## config.mk

```make
export PLATFORM = ihp-sg13g2
export DESIGN_NAME = usb3_descrambler
export DESIGN_NICKNAME = d
export VERILOG_FILES = /design/src/rtl/usb3_descrambler.sv
export SDC_FILE = /design/constraint.sdc
export NUM_CORES = 1
export LEC_CHECK = 0
export ABC_AREA = 1
export BUFFER_PORTS_ARGS = -buffer_cell sg13g2_buf_2
export CAP_MARGIN = 5
export CORE_ASPECT_RATIO = 2
export CORE_UTILIZATION = 45
export CTS_CLUSTER_SIZE = 7
export DETAILED_ROUTE_END_ITERATION = 16
export GPL_ROUTABILITY_DRIVEN = 0
export GPL_TIMING_DRIVEN = 0
export PLACE_DENSITY = 0.65
export SYNTH_ARGS = -nofsm -noshare
export SYNTH_HDL_FRONTEND = slang
export SYNTH_SLANG_ARGS = --single-unit
```

## constraint.sdc

```tcl
create_clock -name clock -period 2.23 [get_ports clock]
set_clock_uncertainty 0.2 [all_clocks]
set_input_delay 0.1115 -clock clock [delete_from_list [all_inputs] [get_ports clock]]
set_output_delay 0.1115 -clock clock [all_outputs]
set_load 0.05 [all_outputs]
```

## src/rtl/usb3_descrambler.sv

```systemverilog
// USB3 receive-side descrambler. It uses a 16-bit Galois LFSR (x^16+x^5+x^4+x^3+1) and handles
// four bytes per clock. A COM byte reseeds the LFSR, a SKP byte is transparent, and the output is registered.
module usb3_descrambler #(
  parameter logic [15:0] LFSR_INIT = 16'hFFFF
) (
  input  logic        clock,
  input  logic        reset_n,
  input  logic [31:0] data_in,
  input  logic [3:0]  datak_in,
  input  logic        data_valid,
  input  logic        descram_en,
  input  logic        descram_rst,
  output logic [31:0] data_out,
  output logic [3:0]  datak_out,
  output logic        data_valid_out,
  output logic        locked,
  output logic        com_det
);

  localparam logic [7:0]  COM_SYM   = 8'hBC;
  localparam logic [7:0]  SKP_SYM   = 8'h3C;
  localparam logic [15:0] LFSR_TAPS = 16'h0039;

  // Handshake: data_in/datak_in are consumed on any clock edge with data_valid=1,
  // unless descram_rst or reset_n=0 discards them. Each consumed word appears on
  // data_out exactly one cycle later, qualified by data_valid_out. There is no backpressure.

  typedef enum logic {
    UNLOCKED = 1'b0,
    LOCKED   = 1'b1
  } state_t;

  state_t      state;
  state_t      state_next;

  logic [15:0] lfsr;
  logic [15:0] lfsr_word;
  logic [15:0] q;
  logic [31:0] word_descr;
  logic        word_has_com;
  logic [7:0]  byte_v;
  logic [7:0]  ks;
  logic        is_k;

  // Bytes are walked in wire order. Each byte sees the LFSR state left by the byte before it.
  always_comb begin
    q            = lfsr;
    word_descr   = '0;
    word_has_com = 1'b0;
    byte_v       = '0;
    ks           = '0;
    is_k         = 1'b0;
    for (int b = 0; b < 4; b++) begin
      byte_v = data_in[8*b +: 8];
      is_k   = datak_in[b];
      ks     = '0;
      if (is_k && (byte_v == COM_SYM)) begin
        word_descr[8*b +: 8] = byte_v;
        q                    = LFSR_INIT;
        word_has_com         = 1'b1;
      end else if (is_k && (byte_v == SKP_SYM)) begin
        word_descr[8*b +: 8] = byte_v;
      end else begin
        for (int i = 0; i < 8; i++) begin
          ks[i] = q[15];
          q     = {q[14:0], 1'b0} ^ (q[15] ? LFSR_TAPS : 16'h0000);
        end
        word_descr[8*b +: 8] = is_k ? byte_v : (byte_v ^ ks);
      end
    end
    lfsr_word = q;
  end

  always_comb begin
    state_next = state;
    if (descram_rst || !descram_en) begin
      state_next = UNLOCKED;
    end else if (data_valid && word_has_com) begin
      state_next = LOCKED;
    end
  end

  always_ff @(posedge clock) begin
    if (!reset_n) begin
      state <= UNLOCKED;
    end else begin
      state <= state_next;
    end
  end

  assign locked = (state == LOCKED);

  // In bypass, the LFSR is frozen so that descrambling resumes where it stopped.
  always_ff @(posedge clock) begin
    if (!reset_n) begin
      lfsr           <= LFSR_INIT;
      data_out       <= '0;
      datak_out      <= '0;
      data_valid_out <= 1'b0;
      com_det        <= 1'b0;
    end else begin
      data_valid_out <= 1'b0;
      com_det        <= 1'b0;
      if (descram_rst) begin
        lfsr <= LFSR_INIT;
      end else if (data_valid) begin
        data_valid_out <= 1'b1;
        datak_out      <= datak_in;
        com_det        <= word_has_com;
        if (descram_en) begin
          data_out <= word_descr;
          lfsr     <= lfsr_word;
        end else begin
          data_out <= data_in;
        end
      end
    end
  end

endmodule

```

## ihp-sg13g2_excerpts/config.mk

```make
# Some lines of ihp-sg13g2/config.mk
# The design's config.mk overrides what is set with ?=.
export DONT_USE_CELLS += \
sg13g2_lgcp_1 \
sg13g2_sighold \
sg13g2_slgcp_1 \
sg13g2_dfrbp_2
export CORE_MARGIN ?= 17.5
export PLACE_DENSITY ?= 0.65
export MIN_ROUTING_LAYER    ?= Metal2
export MAX_ROUTING_LAYER    ?= Metal5
```

## ihp-sg13g2_excerpts/tech.lef

```lef
# Some lines of ihp-sg13g2/lef/sg13g2_tech.lef
LAYER Metal1
  TYPE ROUTING ;
  DIRECTION HORIZONTAL ;
  PITCH 0.42 ;
  WIDTH 0.16 ;
END Metal1
LAYER Metal2
  TYPE ROUTING ;
  DIRECTION VERTICAL ;
  PITCH 0.48 ;
  WIDTH 0.20 ;
END Metal2
LAYER Metal3
  TYPE ROUTING ;
  DIRECTION HORIZONTAL ;
  PITCH 0.42 ;
  WIDTH 0.20 ;
END Metal3
LAYER Metal4
  TYPE ROUTING ;
  DIRECTION VERTICAL ;
  PITCH 0.48 ;
  WIDTH 0.20 ;
END Metal4
LAYER Metal5
  TYPE ROUTING ;
  DIRECTION HORIZONTAL ;
  PITCH 0.42 ;
  WIDTH 0.20 ;
END Metal5
# Some lines of ihp-sg13g2/lef/sg13g2_stdcell.lef
SITE CoreSite
  CLASS CORE ;
  SIZE 0.48 BY 3.78 ;
END CoreSite
```

## ihp-sg13g2_excerpts/setRC.tcl

```tcl
# Some lines of ihp-sg13g2/setRC.tcl
# kohm/um and pF/um, for estimates until the routed wires are extracted.
set_layer_rc -layer Metal2 -resistance 2.53519E-03 -capacitance 1.69121E-04
set_layer_rc -layer Metal3 -resistance 1.54329E-03 -capacitance 1.82832E-04
set_layer_rc -layer Metal4 -resistance 6.31424E-04 -capacitance 1.66454E-04
set_layer_rc -layer Metal5 -resistance 6.84051E-04 -capacitance 8.57431E-05
set_wire_rc -signal -resistance 2.07259E-03 -capacitance 1.73072E-04
set_wire_rc -clock -resistance 2.48603E-03 -capacitance 1.44812E-04
```

## ihp-sg13g2_excerpts/cells.lib

```liberty
/* Parts of the Liberty data used for synthesis and timing (excerpt, values as in the source). It
   holds, for a selection of cell families, the type with the most total area after synthesis. Some
   cells of the worst setup path after synthesis are included. Delay tables are given for some arcs
   of that path, cut to the rows and columns near its slews and loads. The other tables are samples,
   cut to their first index points. Everything else is left out. */
/* ihp-sg13g2/lib/sg13g2_stdcell_typ_1p20V_25C.lib */
library (sg13g2_stdcell_typ_1p20V_25C) {
  delay_model : table_lookup;
  capacitive_load_unit (1,pf);
  leakage_power_unit : "1pW";
  time_unit : "1ns";
  voltage_unit : "1V";
  input_threshold_pct_fall : 50;
  input_threshold_pct_rise : 50;
  nom_temperature : 25;
  nom_voltage : 1.2;
  output_threshold_pct_fall : 50;
  output_threshold_pct_rise : 50;
  slew_lower_threshold_pct_fall : 20;
  slew_lower_threshold_pct_rise : 20;
  slew_upper_threshold_pct_fall : 80;
  slew_upper_threshold_pct_rise : 80;
  operating_conditions (sg13g2_stdcell_typ_1p20V_25C) {
    process : 1;
    temperature : 25;
    voltage : 1.2;
  }
  lu_table_template (TIMING_DELAY_7x7ds1) {
    variable_1 : input_net_transition;
    variable_2 : total_output_net_capacitance;
  }
  power_lut_template (passive_POWER_7x1ds1) {
    variable_1 : input_transition_time;
  }
  cell (sg13g2_buf_8) {
    area : 23.5872;
    pin (X) {
      direction : "output";
      function : "A";
      timing () {
        related_pin : "A";
        timing_sense : positive_unate;
        timing_type : combinational;
        cell_rise (TIMING_DELAY_7x7ds1) {
          index_1 ("0.0966, 0.174");
          index_2 ("0.001, 0.1872");
          values ( \
            "0.0936785, 0.167695", \
            "0.118276, 0.194256" \
          );
        }
      }
    }
    pin (A) {
      direction : "input";
      capacitance : 0.00856578;
    }
  }
  cell (sg13g2_dfrbpq_1) {
    area : 48.9888;
    cell_leakage_power : 510.516;
    pin (Q) {
      direction : "output";
      function : "IQ";
    }
    pin (CLK) {
      direction : "input";
      capacitance : 0.00276968;
      internal_power () {
        rise_power (passive_POWER_7x1ds1) {
          index_1 ("0.0186, 0.0966");
          values ( \
            "0.0110468, 0.0106605" \
          );
        }
      }
    }
    pin (D) {
      direction : "input";
      capacitance : 0.00141962;
    }
    pin (RESET_B) {
      direction : "input";
      capacitance : 0.00508666;
    }
    ff (IQ,IQN) {
      clear : "RESET_B'";
      clocked_on : "CLK";
      next_state : "D";
    }
  }
  cell (sg13g2_nand2_1) {
    area : 7.2576;
    cell_leakage_power : 81.2456;
    pin (Y) {
      direction : "output";
      function : "!(A*B)";
      timing () {
        related_pin : "A";
        timing_sense : negative_unate;
        timing_type : combinational;
        cell_fall (TIMING_DELAY_7x7ds1) {
          index_1 ("0.0186, 0.0966");
          index_2 ("0.001, 0.0234, 0.039");
          values ( \
            "0.0301493, 0.124142, 0.187883", \
            "0.0529312, 0.165599, 0.230177" \
          );
        }
      }
    }
    pin (A) {
      direction : "input";
      capacitance : 0.00288593;
    }
    pin (B) {
      direction : "input";
      capacitance : 0.00297812;
    }
  }
  cell (sg13g2_nor2_2) {
    area : 10.8864;
    pin (Y) {
      direction : "output";
      function : "!(A+B)";
      timing () {
        related_pin : "B";
        timing_sense : negative_unate;
        timing_type : combinational;
        cell_rise (TIMING_DELAY_7x7ds1) {
          index_1 ("0.0186, 0.0966");
          index_2 ("0.001, 0.0234, 0.039");
          values ( \
            "0.0310609, 0.0993172, 0.144975", \
            "0.0515849, 0.133242, 0.179925" \
          );
        }
      }
    }
    pin (A) {
      direction : "input";
      capacitance : 0.00580332;
    }
    pin (B) {
      direction : "input";
      capacitance : 0.00560432;
    }
  }
  cell (sg13g2_xnor2_1) {
    area : 14.5152;
    cell_leakage_power : 194.767;
    pin (Y) {
      direction : "output";
      function : "!(A^B)";
      timing () {
        related_pin : "B";
        timing_sense : non_unate;
        timing_type : combinational;
        cell_rise (TIMING_DELAY_7x7ds1) {
          index_1 ("0.0186, 0.0966, 0.174");
          index_2 ("0.001, 0.0234");
          values ( \
            "0.04714, 0.18021", \
            "0.0754391, 0.216223", \
            "0.0931871, 0.250497" \
          );
        }
      }
    }
    pin (A) {
      direction : "input";
      capacitance : 0.00562179;
    }
    pin (B) {
      direction : "input";
      capacitance : 0.00508831;
    }
  }
}
```

* Cells and area after synthesis, for the excerpt's cell types
** Instances and area
- dfrbpq_1 :: count 55, area of all instances 2694.4 um^2
- nand2_1 :: count 187, area of all instances 1357.2 um^2
- xnor2_1 :: count 74, area of all instances 1074.1 um^2
- buf_8 :: count 3, area of all instances 70.8 um^2
- nor2_2 :: count 5, area of all instances 54.4 um^2
- types not in the excerpt (26) :: count 378, area of all instances 3453.6 um^2
- all cells :: count 702, area of all instances 8704.5 um^2

* Worst setup path after synthesis, arc by arc
OpenSTA, ideal clock, no wires.
** Start of the path
- Path type :: in2reg
- Input arrival :: 0.1115 ns
** Arc by arc
- inv_2 :: pins A -> Y, edges fall -> rise, slew at the input 0.0000 ns, load capacitance 0.0113 pF, cell delay 0.0277 ns, output arrival 0.1392 ns
- nand2_2 :: pins A -> Y, edges rise -> fall, slew at the input 0.0270 ns, load capacitance 0.0055 pF, cell delay 0.0400 ns, output arrival 0.1792 ns
- nor2_2 :: pins B -> Y, edges fall -> rise, slew at the input 0.0305 ns, load capacitance 0.0115 pF, cell delay 0.0672 ns, output arrival 0.2464 ns
- nand2_2 :: pins A -> Y, edges rise -> fall, slew at the input 0.0666 ns, load capacitance 0.0113 pF, cell delay 0.0660 ns, output arrival 0.3124 ns
- buf_8 :: pins A -> X, edges fall -> fall, slew at the input 0.0534 ns, load capacitance 0.0340 pF, cell delay 0.0913 ns, output arrival 0.4037 ns
- nor2_2 :: pins B -> Y, edges fall -> rise, slew at the input 0.0293 ns, load capacitance 0.0288 pF, cell delay 0.1198 ns, output arrival 0.5235 ns
- nand2b_2 :: pins B -> Y, edges rise -> fall, slew at the input 0.1355 ns, load capacitance 0.0055 pF, cell delay 0.0676 ns, output arrival 0.5911 ns
- nand2_2 :: pins A -> Y, edges fall -> rise, slew at the input 0.0493 ns, load capacitance 0.0090 pF, cell delay 0.0409 ns, output arrival 0.6320 ns
- nand2_1 :: pins A -> Y, edges rise -> fall, slew at the input 0.0395 ns, load capacitance 0.0031 pF, cell delay 0.0456 ns, output arrival 0.6776 ns
- o21ai_1 :: pins B1 -> Y, edges fall -> rise, slew at the input 0.0392 ns, load capacitance 0.0087 pF, cell delay 0.0610 ns, output arrival 0.7386 ns
- buf_8 :: pins A -> X, edges rise -> rise, slew at the input 0.1228 ns, load capacitance 0.0276 pF, cell delay 0.1127 ns, output arrival 0.8513 ns
- xnor2_1 :: pins B -> Y, edges rise -> rise, slew at the input 0.0319 ns, load capacitance 0.0086 pF, cell delay 0.0974 ns, output arrival 0.9487 ns
- xnor2_1 :: pins A -> Y, edges rise -> rise, slew at the input 0.1025 ns, load capacitance 0.0030 pF, cell delay 0.1117 ns, output arrival 1.0604 ns
- nor2_1 :: pins B -> Y, edges rise -> fall, slew at the input 0.0662 ns, load capacitance 0.0055 pF, cell delay 0.0482 ns, output arrival 1.1086 ns
- nor2_2 :: pins B -> Y, edges fall -> rise, slew at the input 0.0650 ns, load capacitance 0.0231 pF, cell delay 0.1185 ns, output arrival 1.2271 ns
- nand3_1 :: pins B -> Y, edges rise -> fall, slew at the input 0.1161 ns, load capacitance 0.0084 pF, cell delay 0.1322 ns, output arrival 1.3593 ns
- nand3_1 :: pins B -> Y, edges fall -> rise, slew at the input 0.1014 ns, load capacitance 0.0031 pF, cell delay 0.0656 ns, output arrival 1.4249 ns
- nand3_1 :: pins B -> Y, edges rise -> fall, slew at the input 0.0462 ns, load capacitance 0.0055 pF, cell delay 0.0903 ns, output arrival 1.5152 ns
- nand2_2 :: pins A -> Y, edges fall -> rise, slew at the input 0.0721 ns, load capacitance 0.0057 pF, cell delay 0.0416 ns, output arrival 1.5568 ns
- nand2_2 :: pins A -> Y, edges rise -> fall, slew at the input 0.0350 ns, load capacitance 0.0014 pF, cell delay 0.0331 ns, output arrival 1.5900 ns
** At the end point
- Arrival :: 1.5900 ns
- Data required time :: 1.9106 ns
- Setup slack :: 0.3206 ns

==> metrics.md <==
| Metric | Value |
|---|---|
| Outcome | finished with violations |
| Failing checks | negative setup slack |
| Max-fanout violation count | 0 |
| Metal2 usage | 30.1% |
| Crit Path Max Fanout | 8 |
| Initial antenna violation count | 0 |
| Vias in the first global route | 5266 |
| CTS root buf | buf_8 |
| Worst EP arrival | 2.12 ns |
| Leak | 515 nW |
| Top-area cell type share of the netlist area | 31.0% |
| Max_slew headroom | 84.9% |
| Main area contributors after synthesis | dfrbpq_1 (31%), nand2_1 (16%), xnor2_1 (12%), a21oi_1 (4.8%), xor2_1 (3.8%) |
| I/O Buffers | 76 |
| Area Growth Syn to Fin | 34.1% |
| First-pass GRT wire length | 36700 microns |
| Placed Cells | 859 |
| Critical path type | in2reg |
| Post-Layout Cell Count | 973 |
| Switching power | 1.61 mW |
| Initial cell density of the core | 46.1% |
| Die footprint | 0.0309 sq mm |
| Detailed Route WL | 25200 microns |
| Clock Path Buffers | 2 |
| Via count | 5707 |
| Clock share of power | 12.8% |
| Total CTS buffers | 9 |
| Endpoints failing setup | 2 |
| Type of origin of the critical path | input port |
| Maximum clock frequency | 443 MHz |
| Total core area | 0.0189 sq mm |
| Vias per cell | 5.87 |
| TNS Setup | -0.0464 ns |
| GR Util Metal3 | 13.0% |
| Worst slew pin tran | 0.379 ns |
| Clock Latency Late Sink | 0.18 ns |
| Max-slew violations | 0 |
| Yosys reg bits | 55 |
| ANT cells | 0 |
| Worst Slack Setup Final | -0.0279 ns |
| TritonCTS clock tree | built |
| Comb pwr share | 53.5% |
| Worst-path clk slew | 0.03 ns |
| Post-synth top area cell | dfrbpq_1 |
| Crit share post-route | 101% |
| Syn Inst Count | 702 |
| Hpwl dp | 19600 microns |
| CP endpoint kind | flip-flop |
| 1st-iter DRT viols | 487 |
| Top cells by count, synth | nand2_1 (187), xnor2_1 (74), dfrbpq_1 (55) |
| Number of tapcells | 0 |
| Fraction of layout cells with a size suffix above 1 | 23.2% |
| Seq pwr share | 33.6% |
| Drt drc | 0 |
| Die Y | 232 microns |
| Sw Ratio | 38.2% |
| Die extent in x | 133 microns |
| RSZ-0062 raised after global routing | yes |
| # Max-Cap Violations | 0 |
| Top-count cell post-synth | nand2_1 |
| Synth Flop Type | dfrbpq_1 |
| Routed length per placed instance | 25.9 microns |
| DRT Pass-1 Iters | 4 |
| Final Hold Viols | 0 |
| Avg Inst Size Synth | 12.4 sq um |
| PD cells | 361 mW/mm^2 |
| Tmin final | 2.26 ns |
| Synth cell types | 31 |
| Register area share after synthesis | 31.0% |
| # nets final | 1015 |
| Top Usage Layer GRT | Metal2 |
| Metal4 Usage GRT | 2.57% |
| Worst hold path type | in2reg |
| Overflow after GRT | 0 |
| Peak VDD IR | 0.00676 V |
| # clock sinks | 55 |
| Row count | 51 |
| DRT antenna net count | 0 |
| CTS H-tree depth | 3 |
| Synthesized area | 0.00871 sq mm |
| Largest net degree at the start of global routing | 9 |
| Tot GR Track Use | 10.9% |
| Yosys warns | 1 |
| Power Internal | 2.60 mW |
| Critical path required time | 2.09 ns |
| I/O pin count | 80 |
[per-stage QoR]
step | hold slack, ns | util [%] | setup slack, ns | cell area [sq um] | power [mW]
CTS | 0.0150 | 58.8 | -0.00263 | 11100 | 4.05
global placement | 0.0898 | 51.8 | -0.234 | 9790 | 3.22
detailed placement | 0.0975 | 52.9 | -0.555 | 9980 | 3.27
global route | 0.0203 | 61.9 | -0.189 | 11700 | 4.49
finish | 0.0251 | 61.9 | -0.0279 | 11700 | 4.22
floorplan | 0.0110 | - | 0.321 | 9100 | 2.77
[layer usage]
metal | vias up | routed length (microns) | share of wire [%]
Metal3 | 353 | 8490 | 34
Metal2 | 2585 | 13400 | 53
Metal4 | 3 | 3340 | 13
Metal5 | - | 5 | 0.020
Metal1 | 2766 | - | -
[critical path, cell delays in order]
cell	delay, ns
buf_2	0.07
nand2_2	0.05
nor2_2	0.09
nand3_1	0.09
buf_4	0.10
buf_4	0.08
buf_4	0.09
nand2_1	0.06
nand2_2	0.10
buf_2	0.11
xnor2_1	0.13
buf_1	0.10
xnor2_1	0.11
nand2_2	0.05
nand3_1	0.13
nand2b_2	0.11
xor2_1	0.21
nor2_1	0.07
o21ai_1	0.17
nand2_1	0.08
[layout make-up]
type / count / area (sq um)
fillers: 1079 / 7200
multi-input cells: 543 / 5400
flip-flops and latches: 55 / 2700
repair buffers: 212 / 2150
plain buffers: 36 / 419
tie cells: 55 / 399
inverters: 62 / 379
clock buffers: 9 / 212
clock inverters: 1 / 5.44
[logic make-up after synthesis]
group                     count (synthesis)  share of synthesized area, %
AOI/OAI and AO/OA                       109                          12.2
xor gates and xnor gates                 97                          16.2
buffers and inverters                   103                          8.86
DFF                                      55                          31.0
other                                     1                        0.0834
and+or+nand+nor                         337                          31.7
[flip-flops by register name, summed over array words and instances (netlist names)]
signal	count
datak_out	4
data_valid_out	1
lfsr	16
locked	1
data_out	32
com_det	1
[cell usage in the layout (no fill, tap or decap)]
cell / n
nand2_1: 156
buf_1: 103
buf_2: 89
xnor2_1: 74
nand2_2: 61
tiehi: 55
inv_1: 50
dfrbpq_1: 50
a21oi_1: 45
nor2_1: 37
nand3_1: 35
o21ai_1: 31
dlygate4sd3_1: 31
a22oi_1: 26
xor2_1: 23
buf_8: 22
nand2b_1: 14
buf_4: 11
nor2_2: 11
inv_2: 8
inv_4: 5
dfrbpq_2: 5
nand2b_2: 4
nor2b_2: 4
nand4_1: 3
nor3_1: 3
nor4_2: 3
nor2b_1: 3
a221oi_1: 3
a21oi_2: 2
nor4_1: 2
a21o_1: 2
nand3b_1: 1
buf_16: 1
[power by group through the flow]
stage / Sequential (mW) / Combinational [mW] / Clock, mW
finish: 1.42 / 2.26 / 0.541
global route: 1.42 / 2.48 / 0.594
CTS: 1.42 / 2.08 / 0.556
detailed placement: 1.42 / 1.85 / 0
global placement: 1.42 / 1.80 / 0
floorplan: 1.50 / 1.27 / 0
[what timing repair did]
action	in CTS	in global routing
hold buffers	31	0
setup endpoints to repair	20	22
hold endpoints to repair	31	0
setup buffers	35	45
pin swaps	23	47
resized for setup	31	56
[worst paths after layout]
check               start           end  slack (ns)  cells after the start
max           datak_in[0]      lfsr[11]       -0.03                     20
min           data_in[11]  data_out[11]        0.03                      4
max reg2reg      lfsr[13]      lfsr[11]       -0.02                     16
min reg2reg  data_out[24]  data_out[24]        0.10                      2
Note: power is estimated with default switching activity, not from simulation.
